<file path="src/rtl/alu_pkg.sv">
// Shared definitions for the multi-cycle ALU.
//   OP_*    : ALUCtl operation codes (4 bits)
//   state_e : controller states of alu_mc
package alu_pkg;

  localparam logic [3:0] OP_AND = 4'b0000;
  localparam logic [3:0] OP_OR  = 4'b0001;
  localparam logic [3:0] OP_ADD = 4'b0010;
  localparam logic [3:0] OP_SUB = 4'b0110;
  localparam logic [3:0] OP_SLT = 4'b0111;
  localparam logic [3:0] OP_NOR = 4'b1100;
  localparam logic [3:0] OP_MUL = 4'b1000;

  typedef enum logic [1:0] {
    IDLE,
    BUSY,
    DONE
  } state_e;

endpackage

</file>
<file path="src/rtl/alu_core.sv">
// Single-cycle combinational datapath: AND, OR, ADD, SUB, SLT, NOR.
// MUL and undefined codes give result 0 and ovf 0 here; the multiplier
// lives in alu_mc.
//   a, b   : first and second operand (b is already the selected op2)
//   op     : ALUCtl code
//   result : operation result
//   ovf    : signed overflow, ADD/SUB only
module alu_core
  import alu_pkg::*;
#(
  parameter int WIDTH = 32
) (
  input  logic [WIDTH-1:0] a,
  input  logic [WIDTH-1:0] b,
  input  logic [3:0]       op,
  output logic [WIDTH-1:0] result,
  output logic             ovf
);

  logic [WIDTH-1:0] op2_eff;
  logic [WIDTH-1:0] sum;

  always_comb begin
    // NOTE: every output of this block gets a default before the case, so no
    // path through it can leave a value unassigned and infer a latch.
    result  = '0;
    ovf     = 1'b0;
    // Subtraction is addition of the two's complement; the carry out of
    // WIDTH is simply dropped by the WIDTH-bit sum.
    op2_eff = (op == OP_SUB) ? (~b + WIDTH'(1)) : b;
    sum     = a + op2_eff;
    case (op)
      OP_AND: result = a & b;
      OP_OR:  result = a | b;
      OP_ADD, OP_SUB: begin
        result = sum;
        ovf    = (a[WIDTH-1] == op2_eff[WIDTH-1]) && (sum[WIDTH-1] != a[WIDTH-1]);
      end
      OP_SLT: result = {{(WIDTH-1){1'b0}}, ($signed(a) < $signed(b))};
      OP_NOR: result = ~(a | b);
      default: ;
    endcase
  end

endmodule

</file>
<file path="src/rtl/alu_mc.sv">
// Multi-cycle ALU with valid/ready handshakes. Single-cycle ops finish at
// the acceptance edge; MUL runs a WIDTH-step shift-add iteration.
//   clk, rst_n         : clock, asynchronous active-low reset
//   A, B, imm          : operands; alu_src picks B (0) or imm (1) as op2
//   ALUCtl             : operation select
//   in_valid/in_ready  : request handshake (ready only in IDLE)
//   out_valid/out_ready: result handshake (held in DONE until taken)
//   result, zero, ovf  : registered result fields
module alu_mc
  import alu_pkg::*;
#(
  parameter int WIDTH = 32
) (
  input  logic             clk,
  input  logic             rst_n,
  input  logic [WIDTH-1:0] A,
  input  logic [WIDTH-1:0] B,
  input  logic [WIDTH-1:0] imm,
  input  logic             alu_src,
  input  logic [3:0]       ALUCtl,
  input  logic             in_valid,
  output logic             in_ready,
  output logic             out_valid,
  input  logic             out_ready,
  output logic [WIDTH-1:0] result,
  output logic             zero,
  output logic             ovf
);

  localparam int              CW       = $clog2(WIDTH + 1);
  localparam logic [CW-1:0]   CNT_INIT = CW'(WIDTH);

  state_e           state;
  logic [CW-1:0]    cnt;
  logic [WIDTH-1:0] acc;
  logic [WIDTH-1:0] mcand;
  logic [WIDTH-1:0] mplier;

  logic [WIDTH-1:0] op2;
  logic [WIDTH-1:0] core_result;
  logic             core_ovf;

  assign op2      = alu_src ? imm : B;
  assign in_ready = (state == IDLE);

  alu_core #(.WIDTH(WIDTH)) u_core (
    .a      (A),
    .b      (op2),
    .op     (ALUCtl),
    .result (core_result),
    .ovf    (core_ovf)
  );

  // NOTE: all state uses non-blocking assignments so every register samples
  // the pre-edge values of the others, independent of statement order.
  always_ff @(posedge clk or negedge rst_n) begin
    if (!rst_n) begin
      // NOTE: the multiplier working registers are reset as well, so an
      // aborted MUL leaves nothing behind that could surface later.
      state     <= IDLE;
      cnt       <= '0;
      acc       <= '0;
      mcand     <= '0;
      mplier    <= '0;
      result    <= '0;
      zero      <= 1'b1;
      ovf       <= 1'b0;
      out_valid <= 1'b0;
    end else begin
      case (state)
        IDLE: begin
          if (in_valid) begin
            if (ALUCtl == OP_MUL) begin
              state  <= BUSY;
              cnt    <= CNT_INIT;
              acc    <= '0;
              mcand  <= A;
              mplier <= op2;
            end else begin
              state     <= DONE;
              result    <= core_result;
              zero      <= (core_result == '0);
              ovf       <= core_ovf;
              out_valid <= 1'b1;
            end
          end
        end
        BUSY: begin
          // WIDTH steps bring cnt to 0; the following edge publishes acc.
          if (cnt == '0) begin
            state     <= DONE;
            result    <= acc;
            zero      <= (acc == '0);
            ovf       <= 1'b0;
            out_valid <= 1'b1;
          end else begin
            if (mplier[0]) acc <= acc + mcand;
            mcand  <= mcand << 1;
            mplier <= mplier >> 1;
            cnt    <= cnt - 1'b1;
          end
        end
        DONE: begin
          if (out_ready) begin
            state     <= IDLE;
            out_valid <= 1'b0;
          end
        end
        default: state <= IDLE;
      endcase
    end
  end

endmodule

</file>
<file path="config.mk">
export PLATFORM = ihp-sg13g2
export DESIGN_NAME = alu_mc
export DESIGN_NICKNAME = d
export VERILOG_FILES = /design/src/rtl/alu_pkg.sv /design/src/rtl/alu_core.sv /design/src/rtl/alu_mc.sv
export SDC_FILE = /design/constraint.sdc
export NUM_CORES = 1
export LEC_CHECK = 0
export BUFFER_PORTS_ARGS = -buffer_cell sg13g2_buf_2
export CAP_MARGIN = 20
export CORE_ASPECT_RATIO = 1.1
export CORE_MARGIN = 18
export CORE_UTILIZATION = 40
export DETAILED_ROUTE_END_ITERATION = 7
export GPL_ROUTABILITY_DRIVEN = 0
export SYNTH_ARGS = -nofsm -noshare
export SYNTH_HDL_FRONTEND = slang
export SYNTH_SLANG_ARGS = --single-unit
</file>
<file path="constraint.sdc">
create_clock -name clk -period 4.4 [get_ports clk]
set_clock_uncertainty 0.1 [all_clocks]
set_input_delay 0 -clock clk [delete_from_list [all_inputs] [get_ports clk]]
set_output_delay 0 -clock clk [all_outputs]
set_load 0.01 [all_outputs]
</file>
==> results.toml, run 1 <==
[clock_network]
clk_pin_slew_ns = 0.03
cts_tree = "done"
root_buffer = "buf_8"
cts_buffers = 49
cts.sinks = 139
htreeDepth = 5
clk_path_buf_depth = 3
insertion_delay_ns = 0.38

[sta]
relSlewSlack_pct = 76.3
setup_violations = 0
slew_viol_final = 0
finalCritPeriodShare_pct = 89.3
final.min_clock_period_ns = 3.93
drv_fanout = 1
max_slew.worst_pin.slew_ns = 0.594
fin_ws_ns = 0.470
fmax_ghz = 0.254
holdWs_ns = 0.0250
rsz0062_at_grt = "false"
finalSetupTns_ns = 0
hold_viol = 0

[synthesis]
synthesis.area_mm2 = 0.0254
syn_inst = 2052
yosysWarnings = 1
syn-num-nets = 2157
ys_seq_area_share_pct = 26.8
yosys.cell_types.count = 41
ys_seq_elements = 139
synth.avg_cell_area_um2 = 12.4

[routing]
ant_nets = 0
viasPerCell = 6.72
vias = 14800
drc = 0
post_drt_wl_per_cell_um = 28.6
route.metal4.wl_um = 3320
drt_iter0_drc = 919
firstDrtPassIters = 5
wl_um = 63000
wl_metal3_um = 29100
wl_metal2_um = 30500

[floorplanning]
num_io_pins = 141
core_mm2 = 0.0626
rows = 69
die_x_um = 276
fp.dieArea_mm2 = 0.0831
start_util_pct = 40.6
die_y_um = 300
tap_cells = 0

[power]
power.switching_uw = 901
seqPwrFrac_pct = 44.4
clockPowerShare_pct = 40.4
sw_frac_of_total_pct = 22.7
leakage_uw = 2.31
power_frac_comb_pct = 15.2
p_per_area_mw_per_mm2 = 143
ir_drop_mv = 6.71
internal-power_uw = 3070

[critical_path]
path_common_cell = "buf_1"
cp_max_fo = 8
end_kind = "flip-flop"
cp_data_required_time_ns = 4.53
max_stage_delay_ns = 0.38
cp_slowest_cell = "nor4_1"
crit_chain = "buf_2 -> buf_2 -> buf_1 -> buf_1 -> buf_1 -> buf_1 -> buf_1 -> buf_1 -> buf_1 -> mux2_1 -> xnor2_1 -> o21ai_1 -> or4_1 -> nor4_1 -> and2_1 -> o21ai_1 -> nand3_1 -> nand3_1 -> nand4_1 -> nand4_1 -> nor4_2 -> nand4_1 -> nor4_2 -> a221oi_1"
crit_family = "simple AND/OR/NAND/NOR gates"
crit_path_start_kind = "primary input"
critical_path_class = "primary input to flip-flop"
worstPathBufferInverterCount = 9
cp.arrival_ns = 4.06

[placement]
dp_hpwl_um = 51000
numPortBuffers = 140
preCtsSetupSlack_ns = -0.0533

[global_route]
grtUsageTotal_pct = 9.84
antenna_found_initial = 0
grt_first_pass_wirelength_um = 96900
grt_pass1_vias = 14600
grt_max_degree = 17
grt_overflow = 0

[hold_path]
hp-class = "primary input to flip-flop"

[run_status]
violations = "fanout limit"
outcome = "finished, violations left"

[cells_and_area]
final_cell_mix = "o21ai_1 (285), nand2_1 (194), a21oi_1 (171)"
area_growth_pct = 9.33
final_common_cell = "o21ai_1"
nets = 2296
n_antenna_cell = 0
drive_above_1_share_pct = 10.1

[run]
drv_cap = 0
[area by class of cell]
cell class | instances | area [um^2]
clock inverter | 11 | 59.9
clock buffer | 49 | 1500
fill | 3942 | 34800
timing repair buffer | 369 | 3480
inverter | 86 | 470
multi-input combinational | 1546 | 15500
sequential | 139 | 6810
[timing repair]
| action | 4_1_cts | 5_1_grt |
|---|---|---|
| setup buffers | 0 | 0 |
| gates resized for setup | 0 | 1 |
| setup endpoints to repair | 0 | 1 |
| endpoints found under the hold margin | 64 | 1 |
| hold buffers | 59 | 1 |
[power by group through the flow]
stage	sequential, uW	combinational, uW	clock [uW]
2_1_floorplan	1750	471	0
3_3_place_gp	1780	542	0
3_5_place_dp	1780	553	0
4_1_cts	1760	592	1610
5_1_grt	1770	659	1680
6_report	1760	602	1600
[cells by family after synthesis]
family	Yosys count	synth area share, %
buffers and inverters	367	12.4
AO/OA/AOI/OAI	620	24.5
AND/OR/NAND/NOR	772	27.1
multiplexers	34	2.43
XOR/XNOR	120	6.85
flip-flops	139	26.8
[path summary, 6_finish.rpt]
kind	start	endpoint	slack, ns	depth (start not counted)
min in group asynchronous	rst_n	acc[31]$_DFFE_PN0P_	0.13	2
hold / removal	B[26]	mplier[26]$_DFFE_PN0P_	0.02	6
setup / recovery	alu_src	zero$_DFFE_PN1P_	0.47	24
hold reg to reg	result[14]$_DFFE_PN0P_	result[14]$_DFFE_PN0P_	0.18	2
setup reg to reg	acc[5]$_DFFE_PN0P_	acc[30]$_DFFE_PN0P_	1.05	18
max in group asynchronous	rst_n	mcand[5]$_DFFE_PN0P_	2.80	7
[state kept, by name, indices dropped and copies added (netlist names)]
register / cells
mcand: 32
mplier: 32
acc: 32
state: 2
cnt: 6
result: 32
ovf: 1
out_valid: 1
zero: 1
[metrics by stage]
stage / utilization (%) / cells / power (uW) / area, um^2
final: 44.4 / 2200 / 3970 / 27800
after global routing: 44.4 / 2200 / 4110 / 27800
after CTS: 44.4 / 2199 / 3960 / 27800
after detailed placement: 40.4 / 2080 / 2330 / 25300
after global placement: 40.4 / 2080 / 2320 / 25300
after floorplan: - / 2052 / 2220 / 25400
[cells in the mapped netlist, drive strengths merged]
cell type,count,area share [%]
mux2,34,2.4
a221oi,47,2.7
a21o,66,3.3
nor2,168,4.8
and3,16,0.80
xor2,21,1.2
inv,86,1.8
xnor2,99,5.6
and4,2,0.11
nand3,69,2.5
or4,17,0.97
nor4,34,1.8
or3,19,0.95
a21oi,177,6.4
or2,23,0.82
buf,281,11
o21ai,285,10
nand2b,20,0.71
nand2,196,5.6
nand3b,11,0.55
nor3,75,2.9
and2,56,2.0
nand4,33,1.4
nor2b,33,1.2
a22oi,45,1.9
dfrbpq,139,27
[worst min-delay path, delay by kind of cell]
kind	cells	cell delay, ns
compound gates	3	0.27
buf+inv	1	0.05
simple gates	2	0.13
[metal layers]
metal   vias up  part of all wire (%)  global-route usage [%]
Metal4        4                   5.3                   0.166
Metal1     7417                     -                       -
Metal5        -                 0.038                       0
Metal3      520                    46                    16.2
Metal2     6851                    48                    23.7
(Power assumes the default switching activity.)
==> run 2: changes to the inputs <==
Settings changed: CORE_MARGIN 18 to not set, MAX_ROUTING_LAYER set to Metal4, SYNTH_HIERARCHICAL set to 1.
==> run 2 against run 1 <==
Against the previous run: the run still ends with fanout limit unresolved; area after synthesis decreased by 1.2%; setup slack got worse by 0.22 ns; global-route usage is 3.9 points higher; total power down 3.4%; clock power about the same; non-clock buffer count increased by 30; synthesized cell count shrank 1.7%; die area down 1.8%; worst hold slack worse by 0.00089 ns; combinational power is 5.0% lower; critical path type unchanged; critical endpoint unchanged; largest cell class unchanged.
==> results.toml, run 2 <==
[floorplanning]
die_x_um = 274
tap_cells = 0
rows = 69
fp.dieArea_mm2 = 0.0816
start_util_pct = 40.4
die_y_um = 298
core_mm2 = 0.0622
num_io_pins = 141

[synthesis]
synth_top_area_share_pct = 27.1
yosysWarnings = 4
synth.area.top_cells = "dfrbpq_1 (27%), o21ai_1 (8.9%), a21oi_1 (8.1%)"
synthesis.area_mm2 = 0.0251
synth_comb_area_leader = "simple AND/OR/NAND/NOR gates"
synth_most_common_cell = "o21ai_1"
yosys.cell_types.count = 40
ys.flop_type = "dfrbpq_1"
ys_seq_area_share_pct = 27.1
synth.area.mux_share_pct = 3.18
ys_seq_elements = 139
syn-num-nets = 2122
synthXorXnorAreaFrac_pct = 7.45
synth_compound_area_share_pct = 25.0
synth_common_cells = "o21ai_1 (247), a21oi_1 (225), nor2_1 (198)"
syn_inst = 2017
synth_area_leader_cell = "dfrbpq_1"
synth-simple-area-share_pct = 27.5
synth.avg_cell_area_um2 = 12.5

[run]
drv_cap = 0

[clock_network]
insertion_delay_ns = 0.38
cts_tree = "done"
htreeDepth = 5
cts_buffers = 49
clk_pin_slew_ns = 0.03
root_buffer = "buf_8"
cts.sinks = 139
clk_path_buf_depth = 3

[sta]
slew_viol_final = 0
fmax_ghz = 0.241
holdWs_ns = 0.0241
max_slew.worst_pin.slew_ns = 0.775
final.min_clock_period_ns = 4.15
rsz0062_at_grt = "false"
relSlewSlack_pct = 69.1
drv_fanout = 1
hold_viol = 0
setup_violations = 0
finalCritPeriodShare_pct = 94.4
fin_ws_ns = 0.245

[routing]
firstDrtPassIters = 5
wl_um = 63600
ant_nets = 0
viasPerCell = 6.76
post_drt_wl_per_cell_um = 28.3
drc = 0
vias = 15200
drt_iter0_drc = 1072

[cells_and_area]
final_cell_mix = "o21ai_1 (247), a21oi_1 (225), buf_1 (203)"
n_antenna_cell = 0
final_common_cell = "o21ai_1"
nets = 2347
drive_above_1_share_pct = 9.46
area_growth_pct = 12.4
fill_cells = 3876

[power]
p_per_area_mw_per_mm2 = 136
leakage_uw = 2.26
ir_drop_mv = 2.34

[global_route]
grt_first_pass_wirelength_um = 97100
grt_overflow = 0
grt_pass1_vias = 14600
grt_max_degree = 17
antenna_found_initial = 0
grtUsageTotal_pct = 13.8

[critical_path]
crit_path_start_kind = "primary input"
cp_data_required_time_ns = 4.55
r2r-start = "mcand[20]$_DFFE_PN0P_"
cp_max_fo = 7
r2r_setup_slack_ns = 1.89
reg2reg_to = "acc[31]$_DFFE_PN0P_"
end_kind = "flip-flop"
cp.arrival_ns = 4.31
reg2regPathDepth = 11
critical_path_class = "primary input to flip-flop"

[placement]
numPortBuffers = 140
dp_hpwl_um = 51700
preCtsSetupSlack_ns = -0.0280

[hold_path]
holdPathStages = 5
hp-class = "primary input to flip-flop"
hold_end = "mplier[24]$_DFFE_PN0P_"
hold_start = "B[24]"

[run_status]
violations = "fanout limit"
outcome = "finished, violations left"
==> run 2: kinds of logic after synthesis <==
group	Yosys count
muxes	44
buffers and inverters	297
xor gates and xnor gates	129
AOI/OAI and AO/OA	624
and+or+nand+nor	784
DFF	139
==> run 2: final cells by class <==
class	instances	area, um^2	share of cell area, %
clock buffer	49	1500	5.32
clock inverter	11	59.9	0.212
inverter	72	394	1.39
multi-input combinational	1581	15900	56.1
sequential	139	6810	24.1
timing repair buffer	399	3630	12.8
==> run 2: critical path, cell delays in order <==
cell and delay, ns:
dlygate4sd3_1 0.36, buf_2 0.07, mux2_1 0.19, nor3_1 0.28, nand4_1 0.43, or2_1 0.24, o21ai_1 0.16, mux2_1 0.20
o21ai_1 0.07, inv_1 0.07, a221oi_1 0.30, buf_1 0.21, o21ai_1 0.17, o21ai_1 0.12, a21o_1 0.14, a221oi_1 0.12
nor4_2 0.23, xnor2_1 0.14, o21ai_1 0.09, nor4_1 0.16, nand4_1 0.17, nor4_1 0.19, nor3_1 0.08, a21o_1 0.11
==> run 2: how the worst max path moves through the flow <==
stage,end,cells past startpoint,startpoint
floorplan,zero$_DFFE_PN1P_,28,alu_src
global placement,zero$_DFFE_PN1P_,26,alu_src
detailed placement,zero$_DFFE_PN1P_,26,alu_src
CTS,zero$_DFFE_PN1P_,24,imm[6]
global route,zero$_DFFE_PN1P_,24,imm[6]
finish,zero$_DFFE_PN1P_,24,imm[6]
==> run 2: what timing repair did <==
action	CTS	global route
setup buffers	0	0
hold buffers	52	0
hold endpoints to repair	58	0
resized for setup	0	0
endpoints found under the setup margin	0	0
==> run 2: through the flow <==
| step | power (uW) | setup TNS [ns] | utilization (%) | area (um^2) | instances |
|---|---|---|---|---|---|
| after global routing | 3960 | 0 | 45.4 | 28300 | 2251 |
| final | 3830 | 0 | 45.4 | 28300 | 2251 |
| after detailed placement | 2230 | -0.0280 | 41.5 | 25800 | 2139 |
| after CTS | 3830 | 0 | 45.4 | 28300 | 2251 |
| after floorplan | 2090 | 0 | - | 25100 | 2017 |
| after global placement | 2220 | 0 | 41.5 | 25800 | 2139 |
==> run 2: where the power goes <==
| part | internal (uW) | switching (uW) | total [uW] |
|---|---|---|---|
| Clock | 1090 | 490 | 1580 |
| Combinational | 242 | 330 | 572 |
| Sequential | 1680 | 2.71 | 1690 |
| Total | 3010 | 822 | 3830 |
==> run 2: layer usage <==
layer	wire (um)	GRT usage (%)
Metal3	28300	15.8
Metal2	31200	24.4
Metal5	0	-
Metal4	4160	0.542
==> run 3: changes to the inputs <==
==> constraint.sdc (replaced) <==
create_clock -name clk -period 4.4 [get_ports clk]
set_clock_uncertainty 0.1 [all_clocks]
set_input_delay 0.66 -clock clk [delete_from_list [all_inputs] [get_ports clk]]
set_output_delay 0.66 -clock clk [all_outputs]
set_load 0.01 [all_outputs]
==> run 3 against run 2 <==
Against the previous run: critical path type unchanged; routed wire length rose by 0.43%; largest cell class unchanged; the flow still finishes with violations (fanout limit); clock power barely moved; critical endpoint unchanged; core utilization fell by 0.43 points; cell count rose by 0.84%; first-iteration DRC count fell by 5.1%; count of clock-buffer cells in the layout did not move; global-route usage rose by 0.061 points; final area fell by 0.95%; sequential share of layout area rose by 0.23 points.
==> results.toml, run 3 (same netlist as run 2, synthesis figures left out) <==
[run_status]
outcome = "finished, violations left"
violations = "fanout limit"

[critical_path]
path_common_cell = "o21ai_1"
max_stage_delay_ns = 0.22
end_kind = "flip-flop"
critical_path_class = "primary input to flip-flop"
cp_data_required_time_ns = 4.56
cp_max_fo = 8
crit_path_start_kind = "primary input"
cp.arrival_ns = 4.31
cp_slowest_cell = "a221oi_1"

[floorplanning]
start_util_pct = 40.4
tap_cells = 0
num_io_pins = 141
rows = 69
fp.dieArea_mm2 = 0.0816
core_mm2 = 0.0622
die_x_um = 274
die_y_um = 298

[global_route]
grt_first_pass_wirelength_um = 97500
grt_pass1_vias = 14700
grt_overflow = 0
antenna_found_initial = 0
grtUsageTotal_pct = 13.8
grt_max_degree = 17

[cells_and_area]
fill_cells = 3965
n_antenna_cell = 0
final_cell_mix = "buf_1 (264), o21ai_1 (247), a21oi_1 (225)"
drive_above_1_share_pct = 9.91
final_common_cell = "buf_1"
final_cell_area_mm2 = 0.0280
area_growth_pct = 11.4
nets = 2366

[sta]
fmax_ghz = 0.241
finalCritPeriodShare_pct = 94.5
hold_viol = 0
final.min_clock_period_ns = 4.16
fin_ws_ns = 0.244
slew_viol_final = 0
max_slew.worst_pin.slew_ns = 0.801
drv_fanout = 1
setup_violations = 0
relSlewSlack_pct = 68.1

[routing]
ant_nets = 0
wl_um = 63900
wl_metal2_um = 31000
drc = 0
drt_iter0_drc = 1017
vias = 15200
post_drt_wl_per_cell_um = 28.2
firstDrtPassIters = 5
route.metal4.wl_um = 4220
viasPerCell = 6.68
wl_metal3_um = 28700

[hold_path]
hp-class = "flip-flop to flip-flop"

[placement]
dp_hpwl_um = 52400
preCtsSetupSlack_ns = -0.0999
numPortBuffers = 140
post_dp_cell_area_mm2 = 0.0264

[power]
p_per_area_mw_per_mm2 = 137
ir_drop_mv = 2.43
leakage_uw = 2.26

[clock_network]
clk_path_buf_depth = 3
clk_pin_slew_ns = 0.02
cts.sinks = 139
root_buffer = "buf_8"
cts_buffers = 49
insertion_delay_ns = 0.38
cts_tree = "done"
htreeDepth = 5

[run]
drv_cap = 0
==> run 3: cell count changes in the layout (fill, tap and decap cells not counted), sizes merged <==
cell | previous run | this run
dlygate4sd3 | 52 | 0
buf | 396 | 467
==> run 3: final timing paths <==
path | startpoint | slack (ns) | end | cells past startpoint
min | result[16]$_DFFE_PN0P_ | 0.18 | result[16]$_DFFE_PN0P_ | 2
max reg2reg | mcand[20]$_DFFE_PN0P_ | 1.91 | acc[30]$_DFFE_PN0P_ | 11
max in group asynchronous | rst_n | 2.74 | mcand[2]$_DFFE_PN0P_ | 5
min in group asynchronous | rst_n | 0.44 | mcand[25]$_DFFE_PN0P_ | 1
max | alu_src | 0.24 | zero$_DFFE_PN1P_ | 27
min reg2reg | result[16]$_DFFE_PN0P_ | 0.18 | result[16]$_DFFE_PN0P_ | 2
==> run 3: report_power, final <==
| group | internal [uW] | total (uW) | switching [uW] |
|---|---|---|---|
| registers | 1680 | 1690 | 2.69 |
| logic | 236 | 572 | 335 |
| clock network | 1090 | 1580 | 497 |
==> run 3: cell type report <==
class	instances	area, um^2	share of cell area [%]
multi-input combinational	1581	15900	56.7
clock buffer	49	1500	5.38
timing repair buffer	418	3350	12.0
clock inverter	11	59.9	0.214
sequential	139	6810	24.3
inverter	72	394	1.41
==> run 3: timing repair <==
action                     4_1_cts  5_1_grt
hold buffers                     0        0
gates resized for setup          0        3
setup endpoints to repair        0        1
setup buffers                    0        2
hold endpoints to repair         0        0
==> run 3: worst max-delay path, delay by kind of cell <==
family	cells	cell delay, ns
compound gates	9	1.21
simple gates	9	1.19
mux	1	0.21
buf+inv	7	0.89
xor+xnor	1	0.14
==> run 3: routing by layer <==
metal	up-vias	track usage [%]	part of all wire (%)
Metal1	7587	-	-
Metal2	7016	24.1	49
Metal3	563	16.1	45
Metal4	0	0.621	6.6
Metal5	-	-	0
==> run 3: stage by stage <==
stage          hold WS [ns]  utilization (%)  power, uW  instances  TNS [ns]
2_1_floorplan         0.160                -       2090       2017         0
3_3_place_gp          0.172             42.4       2250       2208         0
3_5_place_dp          0.176             42.4       2260       2208   -0.0999
4_1_cts               0.183             44.9       3840       2268         0
5_1_grt               0.195             45.0       3970       2270   -0.0252
6_report              0.181             45.0       3840       2270         0
